$ cat src/rtl/blind_spot.sv
// ---------------------------------------------------------------------------
// blind_spot
//   Registered blind-spot warning indicator for the body control module.
//   The left and right blind-spot sensors are each qualified by an
//   independent consecutive-sample debounce filter. The resulting 2-bit
//   warning drives the mirror indicators. A warning is raised only after
//   DEBOUNCE_CYCLES consecutive high samples. It clears on the first low
//   sample.
//
//   Optional feature, macro BLIND_SPOT_HOLD_EN:
//     When this macro is defined, a qualified warning stays asserted for
//     HOLD_CYCLES edges after its sensor drops. The first low sample loads
//     the hold counter, and the bit clears on the edge where that counter
//     reaches zero. If the sensor re-qualifies during the hold, the hold is
//     cancelled. When the macro is undefined, no hold logic is built.
//
// Parameters
//   DEBOUNCE_CYCLES  consecutive high samples needed to raise a side (1..255)
//   CNT_W            width of the per-side debounce and hold counters
//   HOLD_CYCLES      hold length after the sensor drops (hold build only)
//
// Ports
//   CLK         in   1  single clock, rising edge
//   RST         in   1  synchronous, active-high reset
//   right_side  in   1  1 = object in the right blind spot
//   left_side   in   1  1 = object in the left blind spot
//   blind       out  2  registered warning, [0] = right, [1] = left
//
// Inputs are assumed synchronous to CLK. The outputs come straight from
// flops, so there is no path from the inputs to blind within a cycle.
// ---------------------------------------------------------------------------
module blind_spot #(
    parameter int DEBOUNCE_CYCLES = 1,
    parameter int CNT_W           = 8,
    parameter int HOLD_CYCLES     = 4
) (
    input  logic       CLK,
    input  logic       RST,
    input  logic       right_side,
    input  logic       left_side,
    output logic [1:0] blind
);

    localparam logic [CNT_W-1:0] DEB_MAX = CNT_W'(DEBOUNCE_CYCLES);

    // Reject configurations in which the counters cannot hold their targets.
    if (DEBOUNCE_CYCLES < 1 || DEBOUNCE_CYCLES > 255 ||
        DEBOUNCE_CYCLES >= (1 << CNT_W) || HOLD_CYCLES < 0 ||
        HOLD_CYCLES >= (1 << CNT_W)) begin : g_bad_params
        $error("blind_spot: DEBOUNCE_CYCLES/HOLD_CYCLES out of range for CNT_W");
    end

    // Bit positions match the blind output: [0] = right, [1] = left.
    logic [1:0] sense;
    assign sense = {left_side, right_side};

    for (genvar s = 0; s < 2; s++) begin : g_side
        logic [CNT_W-1:0] deb_cnt;
        logic [CNT_W-1:0] deb_next;
        logic             qualified;
        logic             warn;

        // The debounce count saturates at DEBOUNCE_CYCLES. A side stays
        // qualified for as long as its sensor remains high.
        always_comb begin
            deb_next  = (deb_cnt == DEB_MAX) ? deb_cnt : deb_cnt + CNT_W'(1);
            qualified = sense[s] && (deb_next == DEB_MAX);
        end

`ifdef BLIND_SPOT_HOLD_EN
        localparam logic [CNT_W-1:0] HOLD_LOAD = CNT_W'(HOLD_CYCLES);

        // A non-zero hold_cnt means a hold is running.
        logic [CNT_W-1:0] hold_cnt;

        always_ff @(posedge CLK) begin
            if (RST) begin
                deb_cnt  <= '0;
                hold_cnt <= '0;
                warn     <= 1'b0;
            end else begin
                deb_cnt <= sense[s] ? deb_next : '0;
                if (qualified) begin
                    // A fresh qualification cancels any running hold.
                    warn     <= 1'b1;
                    hold_cnt <= '0;
                end else if (hold_cnt != '0) begin
                    // The hold counts down on every edge, whatever the
                    // sensor does. A high sample that has not re-qualified
                    // does not reload the counter.
                    hold_cnt <= hold_cnt - CNT_W'(1);
                    if (hold_cnt == CNT_W'(1)) begin
                        warn <= 1'b0;
                    end
                end else if (warn) begin
                    // This is the first low sample after qualification.
                    // The warning is held instead of being dropped.
                    if (HOLD_LOAD == '0) begin
                        warn <= 1'b0;
                    end else begin
                        hold_cnt <= HOLD_LOAD;
                    end
                end
            end
        end
`else
        always_ff @(posedge CLK) begin
            if (RST) begin
                deb_cnt <= '0;
                warn    <= 1'b0;
            end else begin
                deb_cnt <= sense[s] ? deb_next : '0;
                warn    <= qualified;
            end
        end
`endif

        assign blind[s] = warn;
    end

endmodule

$ cat config.mk
export PLATFORM = asap7
export DESIGN_NAME = blind_spot
export DESIGN_NICKNAME = d
export VERILOG_FILES = /design/src/rtl/blind_spot.sv
export SDC_FILE = /design/constraint.sdc
export NUM_CORES = 1
export LEC_CHECK = 0
export ABC_CLOCK_PERIOD_IN_PS = 190
export BUFFER_PORTS_ARGS = -buffer_cell BUFx2_ASAP7_75t_R
export CORE_MARGIN = 3
export CORE_UTILIZATION = 39
export CORNER = TC
export DETAILED_ROUTE_END_ITERATION = 8
export PLACE_DENSITY = 0.7
export SLEW_MARGIN = 10
export SYNTH_ARGS = -nofsm -noshare
export SYNTH_HDL_FRONTEND = slang
export SYNTH_SLANG_ARGS = --single-unit
$ cat constraint.sdc
# times in ps, capacitances in fF
create_clock -name CLK -period 190 [get_ports CLK]
set_input_delay 0 -clock CLK [delete_from_list [all_inputs] [get_ports CLK]]
set_output_delay 0 -clock CLK [all_outputs]
set_load 1 [all_outputs]
=== Word-level counts from Yosys, hierarchy flattened ===
Index checks and enable logic that the tools add are counted.

* Output and inout bits: 2
* Input bits: 4
* Bits in registers: 18

* Reductions and logical operators: 4
* Bitwise operators: 2
* Add/sub/neg operators: 2
* Equal/unequal tests: 4
* Multiplexer cells: 2

{| class="wikitable"
|+ Operator list
! kind !! number
|-
| 8-bit by 1-bit == test with 1-bit output (second input constant) || 4
|-
| 8-bit by 1-bit adder with 8-bit output (second input constant) || 2
|-
| 8-bit 2-to-1 mux || 2
|-
| 2-bit OR reduction || 2
|-
| 1-bit logical AND || 2
|-
| 1-bit inverter || 2
|}

=== Longest topological paths before layout ===
Gate-level depths: netlist of the first run.

* Depth in word-level cells: 4
* Mapped depth: 3
* Depth with buffers taken out: 3

=== Worst setup path after synthesis of the first run ===
No wires, ideal clock.

* Path kind: reg2reg
* Start: register g_side[1].deb_cnt[0]
* End: register g_side[1].deb_cnt[5]
* Arrival: 187.0 ps
* Path slack: -14.0 ps
* Setup time: 17.1 ps
* Cell stages (with the launch flop): 4
* Cell sequence: DFFHQNx1 > OR5x1 > XOR2x2 > AND2x2

* Word-level cells in the longest chain between the ends: 2
* Elaborated cells on any way between the ends: 3
* Classes of those cells: add/sub: 1; eq/ne: 1; mux: 1

{| class="wikitable"
|+ RTL lines
! what !! RTL line !! source
|-
| start: declaration || 58 || <nowiki>logic [CNT_W-1:0] deb_cnt;</nowiki>
|-
| start signal: assignment || 112 || <nowiki>deb_cnt <= sense[s] ? deb_next : '0;</nowiki>
|-
| 8-bit by 1-bit adder with 8-bit output or 8-bit by 1-bit == test with 1-bit output (tied branches) || 66 || <nowiki>deb_next = (deb_cnt == DEB_MAX) ? deb_cnt : deb_cnt + CNT_W'(1);</nowiki>
|-
| 8-bit 2-to-1 mux * || 66 ||
|}

Every way passes the cells marked *; elsewhere a longest branch is shown, timed or not.
A chain may end at the register's enable or synchronous reset.

=== Final worst setup path of the first run ===
* Start: register g_side[1].deb_cnt[3]
* End: register g_side[1].deb_cnt[5]

Same word-level chain as after synthesis.

==> tab_implementation.tex, run 1 <==
\begin{tabular}{lr}
\hline
Metric & Value \\
\hline
\multicolumn{2}{l}{\textbf{Status}} \\
Run status & finished, violations left \\
Failing checks & setup timing \\
\multicolumn{2}{l}{\textbf{STA}} \\
Setup clock skew after layout & 0.737 ps \\
Period minus WS final & 192 ps \\
Number of failing setup endpoints in the final timing report & 3 \\
Relative slew slack & 82.4\% \\
Setup slack after layout & -2.36 ps \\
Actual slew at the worst max-slew pin & 56.2 ps \\
Final-report hold violation count & 0 \\
Share of the cycle needed by the critical path after routing & 101\% \\
RSZ-0062 raised after global routing & yes \\
Number of pins exceeding their max-slew limit in the final report & 0 \\
F\_max & 5.20 GHz \\
\multicolumn{2}{l}{\textbf{Yosys}} \\
Mean area per synthesized cell & 0.142 um\^{}2 \\
Portion of synthesized cell area occupied by the leading cell type & 46.9\% \\
Portion of the post-synthesis area used by sequential elements & 46.9\% \\
Mapped cell area & 11.2 um\^{}2 \\
Most instantiated flip-flop cell in the synthesis netlist & DFFHQNx1 \\
Post-synth top area cell & DFFHQNx1 \\
Dominant cells by area after synthesis & DFFHQNx1, AND3x1, AND2x2 \\
Number of distinct library cells after synthesis & 19 \\
Total of warnings raised by yosys & 1 \\
Number of instances in the synthesized netlist & 79 \\
Flops \& latches, synth & 18 \\
Net count after synthesis & 83 \\
Async set-reset flop share out of synthesis & 0\% \\
\multicolumn{2}{l}{\textbf{Floorplan}} \\
Floorplan die area & 129 um\^{}2 \\
Number of primary I/O pins & 6 \\
Die width & 11.4 um \\
Starting Density & 43.5\% \\
Number of rows in the core area & 18 \\
Core area & 25.7 um\^{}2 \\
Die height & 11.4 um \\
\multicolumn{2}{l}{\textbf{Power and ir drop}} \\
Switch Pwr & 37.9 uW \\
Flop pwr share & 65.8\% \\
P\_int & 134 uW \\
Fraction of power consumed by the clock network & 28.7\% \\
Switch share & 22.1\% \\
Maximum vdd drop & 5.03 mV \\
Static power due to leakage & 0.0145 uW \\
Power per cell area & 11900 mW/mm\^{}2 \\
Combinational share of power & 5.5\% \\
\multicolumn{2}{l}{\textbf{Setup path}} \\
Critical path data required time & 227 ps \\
Worst R2R Start & g\_side[1].deb\_cnt[3]\$\_SDFF\_PP0\_ \\
CP endpoint kind & register \\
Register-to-Register Setup Slack & -2 ps \\
Worst R2R Path Depth & 3 \\
Data arrival, critical path & 230 ps \\
Capture instance of the worst register-to-register path & g\_side[1].deb\_cnt[5]\$\_SDFF\_PP0\_ \\
Sort of element at the start of the critical path & register \\
CP max FO & 4 \\
Worst Path Class, Setup & register to register \\
\multicolumn{2}{l}{\textbf{Layout}} \\
Growth of design area from synthesis to finish & 28.4\% \\
Share of post-route cells with drive strength above 1 & 42.3\% \\
Area of the multi-input gates & 5.58 um\^{}2 \\
Number of fill cells in the layout & 128 \\
Share of the core filled with cells & 55.9\% \\
Register cell area after layout & 5.25 um\^{}2 \\
Inserted Diodes & 0 \\
Number of nets in the layout & 110 \\
Commonest non-fill, non-tap cell in the layout & DFFHQNx1 \\
Commonest cells after routing, fill and taps aside & DFFHQNx1, BUFx3, AND3x1 \\
\multicolumn{2}{l}{\textbf{Worst hold path}} \\
Hold Path Class & primary input to register \\
Number of instances on the worst hold path & 4 \\
HP Start & RST \\
Destination of the worst hold path & g\_side[1].deb\_cnt[7]\$\_SDFF\_PP0\_ \\
\multicolumn{2}{l}{\textbf{Drt}} \\
Vias per Instance & 5.74 \\
Total routed wirelength & 201 um \\
Number of iterations in the first detailed-routing pass & 2 \\
Detailed router's first-iteration violation count & 2 \\
Routed length per placed instance & 1.44 um \\
Overall via count from detail\_route & 803 \\
Post-route antenna net violation count & 0 \\
DR DRC count & 0 \\
\multicolumn{2}{l}{\textbf{GRT}} \\
Number of global-route vias before repair & 734 \\
First-pass GRT wire length & 322 um \\
Global route total overflow & 0 \\
Largest net degree at the start of global routing & 10 \\
Total global routing track utilization & 1.99\% \\
\multicolumn{2}{l}{\textbf{CTS}} \\
Clk Latency, worst-skew pair & 44 ps \\
Root Driver & BUFx2 \\
H-tree lvl count & 1 \\
Clk pin slew, worst setup/hold paths & 30 ps \\
Number of buffers on the longest clock path & 2 \\
TritonCTS clock tree & built \\
Number of buffers created by CTS & 3 \\
Sinks on the clock net & 18 \\
\multicolumn{2}{l}{\textbf{Flow run}} \\
Number of max-cap violations & 0 \\
\multicolumn{2}{l}{\textbf{Placed design}} \\
\# port buffers & 5 \\
Final HPWL from detailed placement & 141 um \\
Setup slack at placement & -7.21 ps \\
RD Place Congestion & 0.455 \\
\hline
\end{tabular}
-- power groups by stage --
stage	sequential, uW	clock [uW]	combinational (uW)
after floorplan	118	0	4.72
after global placement	118	0	8.14
after detailed placement	118	0	8.24
after CTS	113	49.7	9.53
after global routing	113	53.1	9.95
final	113	49.3	9.46
-- worst max-delay path by stage --
| stage | from | endpoint | slack, ps | cells after the start |
|---|---|---|---|---|
| after floorplan | g_side[1].deb_cnt[0]$_SDFF_PP0_ | g_side[1].deb_cnt[5]$_SDFF_PP0_ | -11 | 3 |
| after global placement | g_side[1].deb_cnt[4]$_SDFF_PP0_ | g_side[1].deb_cnt[5]$_SDFF_PP0_ | -3 | 3 |
| after detailed placement | g_side[1].deb_cnt[3]$_SDFF_PP0_ | g_side[1].deb_cnt[5]$_SDFF_PP0_ | -7 | 3 |
| after CTS | g_side[1].deb_cnt[2]$_SDFF_PP0_ | g_side[1].deb_cnt[5]$_SDFF_PP0_ | -1 | 3 |
| after global routing | g_side[1].deb_cnt[3]$_SDFF_PP0_ | g_side[1].deb_cnt[5]$_SDFF_PP0_ | -5 | 3 |
| final | g_side[1].deb_cnt[3]$_SDFF_PP0_ | g_side[1].deb_cnt[5]$_SDFF_PP0_ | -2 | 3 |
-- cell families after synthesis --
logic type | after synthesis | share of synthesized area (%)
AOI/OAI and AO/OA | 15 | 16.0
xor gates and xnor gates | 2 | 2.86
and+or+nand+nor | 37 | 31.0
DFF | 18 | 46.9
buffers and inverters | 7 | 3.26
-- Yosys cell counts, types with 2 or more instances --
master	count
AOI211x1	2
OR3x1	6
INVx1	5
OA211x2	3
XOR2x2	2
OA21x2	3
OAI21x1	6
AND2x2	8
OR5x1	2
BUFx2	2
NAND2x1	4
AND4x1	2
DFFHQNx1	18
AND3x1	11
-- through the flow --
| step | setup TNS [ps] | power [uW] | std cells | hold WS (ps) | cell area, um^2 |
|---|---|---|---|---|---|
| floorplan | -17.4 | 123 | 79 | 28.4 | 11.2 |
| detailed placement | -11.5 | 126 | 128 | 51.5 | 13.3 |
| global route | -12.3 | 176 | 140 | 5.28 | 14.4 |
| CTS | -1.30 | 172 | 139 | 3.57 | 14.2 |
| finish | -3.35 | 171 | 140 | 4.45 | 14.4 |
| global placement | -3.58 | 126 | 128 | 50.6 | 13.3 |
-- worst max-delay path: stages (launching register included) --
cell and delay [ps]:
DFFHQNx1 66, OR5x1 60, XOR2x2 39, AND2x2 19
-- flip-flops by register name, indices dropped and copies added (netlist names) --
| signal | cells |
|---|---|
| g_side.warn | 2 |
| g_side.deb_cnt | 16 |
-- routing by layer --
metal  wire [um]  GRT usage [%]
M7             0              0
M6             0              0
M5             8          0.955
M4            15           1.04
M3            92           3.27
M2            85           4.55
-- layout make-up --
| class | instances | area share [%] |
|---|---|---|
| multi-input cells | 54 | 38.8 |
| flip-flops and latches | 18 | 36.5 |
| repair buffers | 24 | 14.3 |
| well taps | 36 | 7.30 |
| clock buffers | 3 | 1.52 |
| inverters | 5 | 1.52 |
-- timing repair --
item,in CTS,in global routing
endpoints found under the hold margin,10,0
hold buffers,2,0
setup endpoints to repair,2,5
setup buffers,6,2
pin swaps,3,6
gates resized for setup,0,1
Power figures use the tool's default switching activity.
==> run 2: changes to the inputs <==
--- a/config.mk
+++ b/config.mk
@@ -5,13 +5,13 @@
 export SDC_FILE = /design/constraint.sdc
 export NUM_CORES = 1
 export LEC_CHECK = 0
-export ABC_CLOCK_PERIOD_IN_PS = 190
+export ABC_CLOCK_PERIOD_IN_PS = 180
 export BUFFER_PORTS_ARGS = -buffer_cell BUFx2_ASAP7_75t_R
-export CORE_MARGIN = 3
+export CORE_MARGIN = 1
 export CORE_UTILIZATION = 39
 export CORNER = TC
 export DETAILED_ROUTE_END_ITERATION = 8
-export PLACE_DENSITY = 0.7
+export PLACE_DENSITY = 0.58
 export SLEW_MARGIN = 10
 export SYNTH_ARGS = -nofsm -noshare
 export SYNTH_HDL_FRONTEND = slang
==> constraint.sdc (replaced) <==
# times in ps, capacitances in fF
create_clock -name CLK -period 180 [get_ports CLK]
set_input_delay 0 -clock CLK [delete_from_list [all_inputs] [get_ports CLK]]
set_output_delay 0 -clock CLK [all_outputs]
set_load 1 [all_outputs]
==> run 2 against run 1 <==
Compared with the run above: the run still ends with setup timing unresolved; final area up 1.2%; critical path depth unchanged; final cell count up 1.4%; combinational power down 1%; sequential share of layout area down 0.44 points; die area down 58%; clock power up 7.7%; non-clock buffer count unchanged; worst setup slack worse by 15 ps; core utilization down 2.3 points.
==> tab_implementation.tex, run 2 (synthesis gave the netlist of run 1 again) <==
\begin{tabular}{lr}
\hline
Metric & Value \\
\hline
\multicolumn{2}{l}{\textbf{Drt}} \\
Routed length per placed instance & 1.30 um (was 1.44 um) \\
Overall via count from detail\_route & 768 (was 803) \\
Post-route antenna net violation count & 0 (unchanged) \\
Detailed router's first-iteration violation count & 12 (was 2) \\
Vias per Instance & 5.41 (was 5.74) \\
DR DRC count & 0 (unchanged) \\
Number of iterations in the first detailed-routing pass & 2 (unchanged) \\
Total routed wirelength & 185 um (was 201 um) \\
\multicolumn{2}{l}{\textbf{CTS}} \\
Number of buffers created by CTS & 3 (unchanged) \\
Root Driver & BUFx2 (unchanged) \\
H-tree lvl count & 1 (unchanged) \\
Number of buffers on the longest clock path & 2 (unchanged) \\
Clk pin slew, worst setup/hold paths & 30 ps (about the same) \\
TritonCTS clock tree & built (unchanged) \\
Clk Latency, worst-skew pair & 45 ps (was 44 ps) \\
Sinks on the clock net & 18 (unchanged) \\
\multicolumn{2}{l}{\textbf{Worst hold path}} \\
Hold Path Class & primary input to register (unchanged) \\
\multicolumn{2}{l}{\textbf{Flow run}} \\
Number of max-cap violations & 0 (unchanged) \\
\multicolumn{2}{l}{\textbf{GRT}} \\
Total global routing track utilization & 4.72\% (was 1.99\%) \\
Global route total overflow & 0 (unchanged) \\
First-pass GRT wire length & 318 um (was 322 um) \\
Number of global-route vias before repair & 751 (was 734) \\
Largest net degree at the start of global routing & 10 (unchanged) \\
\multicolumn{2}{l}{\textbf{Layout}} \\
Number of fill cells in the layout & 146 (was 128) \\
Share of the core filled with cells & 53.6\% (was 55.9\%) \\
Growth of design area from synthesis to finish & 30.0\% (was 28.4\%) \\
Number of nets in the layout & 110 (unchanged) \\
Share of post-route cells with drive strength above 1 & 43.3\% (was 42.3\%) \\
Max FFs per register & 16 (unchanged) \\
Commonest non-fill, non-tap cell in the layout & DFFHQNx1 (unchanged) \\
Count of non-filler cells in the finished layout & 142 (was 140) \\
Largest registers ranked by flip-flop count & g\_side.deb\_cnt x16, g\_side.warn x2 (unchanged) \\
Inserted Diodes & 0 (unchanged) \\
Largest reg by FF count & g\_side.deb\_cnt (unchanged) \\
Commonest cells after routing, fill and taps aside & DFFHQNx1, BUFx3, AND3x1 (unchanged) \\
Post-route cell area & 14.6 um\^{}2 (was 14.4 um\^{}2) \\
\multicolumn{2}{l}{\textbf{Floorplan}} \\
Core area & 27.1 um\^{}2 (was 25.7 um\^{}2) \\
Die width & 7.36 um (was 11.4 um) \\
Number of primary I/O pins & 6 (unchanged) \\
Number of rows in the core area & 19 (was 18) \\
Starting Density & 41.2\% (was 43.5\%) \\
Floorplan die area & 54.1 um\^{}2 (was 129 um\^{}2) \\
Die height & 7.36 um (was 11.4 um) \\
\multicolumn{2}{l}{\textbf{Power and ir drop}} \\
Static power due to leakage & 0.0145 uW (about the same) \\
Maximum vdd drop & 4.21 mV (was 5.03 mV) \\
Power per cell area & 12500 mW/mm\^{}2 (was 11900 mW/mm\^{}2) \\
Power Total & 181 uW (was 171 uW) \\
\multicolumn{2}{l}{\textbf{Setup path}} \\
Critical Path, Cell by Cell & OR5x1 -> XOR2x2 -> AND2x2 (unchanged) \\
Critical path's slowest cell & DFFHQNx1 (unchanged) \\
CP max FO & 5 (was 4) \\
Largest delay share family, worst path & simple AND/OR/NAND/NOR gates (unchanged) \\
Sort of element at the start of the critical path & register (unchanged) \\
Critical path data required time & 217 ps (was 227 ps) \\
Highest cell delay on the worst timing path & 68 ps (was 66 ps) \\
Data arrival, critical path & 235 ps (was 230 ps) \\
Crit path buffers/inverters & 0 (unchanged) \\
Worst Path Class, Setup & register to register (unchanged) \\
CP endpoint kind & register (unchanged) \\
\multicolumn{2}{l}{\textbf{STA}} \\
Relative slew slack & 83.8\% (was 82.4\%) \\
Actual slew at the worst max-slew pin & 51.9 ps (was 56.2 ps) \\
Share of the cycle needed by the critical path after routing & 110\% (was 101\%) \\
Period minus WS final & 198 ps (was 192 ps) \\
F\_max & 5.06 GHz (was 5.20 GHz) \\
Number of pins exceeding their max-slew limit in the final report & 0 (unchanged) \\
Number of failing setup endpoints in the final timing report & 10 (was 3) \\
Setup clock skew after layout & 0.547 ps (was 0.737 ps) \\
RSZ-0062 raised after global routing & yes (unchanged) \\
Final-report hold violation count & 0 (unchanged) \\
Setup slack after layout & -17.7 ps (was -2.36 ps) \\
\multicolumn{2}{l}{\textbf{Placed design}} \\
\# port buffers & 5 (unchanged) \\
Instance area at placement & 13.6 um\^{}2 (was 13.3 um\^{}2) \\
Number of cells in the design after placement & 132 (was 128) \\
Setup slack at placement & -21.5 ps (was -7.21 ps) \\
Final HPWL from detailed placement & 132 um (was 141 um) \\
RD Place Congestion & 0.459 (was 0.455) \\
\multicolumn{2}{l}{\textbf{Status}} \\
Run status & finished, violations left (unchanged) \\
Failing checks & setup timing (unchanged) \\
\hline
\end{tabular}
## run 2: cell types whose count changed in the layout (fill, tap and decap cells not counted)
cell	previous run	this run
AND5x2	0	1
AND5x1	1	0
BUFx6f	1	0
BUFx3	16	17
## run 2: power by group
group / total, uW / leakage [uW] / internal [uW] / switching [uW]
Sequential: 119 / 0.00397 / 118 / 0.710
Combinational: 9.33 / 0.0103 / 4.92 / 4.39
Clock: 53.1 / 0.000205 / 17.5 / 35.6
Total: 181 / 0.0145 / 141 / 40.7
## run 2: worst paths after layout
kind | from | to | slack (ps) | depth (start not counted)
worst min register to register | g_side[0].deb_cnt[7]$_SDFF_PP0_ | g_side[0].warn$_SDFF_PP0_ | 71 | 1
worst min-delay path | RST | g_side[1].deb_cnt[4]$_SDFF_PP0_ | 4 | 4
worst max-delay path | g_side[1].deb_cnt[2]$_SDFF_PP0_ | g_side[1].deb_cnt[5]$_SDFF_PP0_ | -18 | 3
worst max register to register | g_side[1].deb_cnt[2]$_SDFF_PP0_ | g_side[1].deb_cnt[5]$_SDFF_PP0_ | -18 | 3
## run 2: area by class of cell
cell class	instances	area [um^2]	area share (%)
Sequential cell	18	5.25	36.1
Inverter	5	0.219	1.50
Tap cell	38	1.11	7.62
Timing Repair Buffer	24	2.00	13.7
Clock buffer	3	0.219	1.50
Multi-Input combinational cell	54	5.76	39.6
## run 2: worst min-delay path, delay by kind of cell
| family | cells | cell delay [ps] |
|---|---|---|
| buffers and inverters | 2 | 21 |
| AND/OR/NAND/NOR | 2 | 44 |
## run 2: stage by stage
stage / TNS [ps] / hold WS [ps]
floorplan: -79.8 / 28.4
global placement: -61.6 / 51.1
detailed placement: -71.9 / 50.9
CTS: -71.4 / 3.37
global route: -108 / 6.50
finish: -58.6 / 4.09
## run 2: what timing repair did
item / 4_1_cts / 5_1_grt
setup buffers: 4 / 1
gates resized for setup: 0 / 1
pin swaps: 5 / 3
setup endpoints to repair: 7 / 11
endpoints found under the hold margin: 10 / 0
hold buffers: 2 / 0
## run 2: layer usage
metal / GRT usage (%) / vias up / routed length, um
M3: 7.96 / 21 / 82
M1: - / 335 / -
M7: 0 / - / 0
M6: 0 / 0 / 0
M5: 1.73 / 0 / 2
M4: 1.69 / 4 / 12
M2: 12.0 / 408 / 88
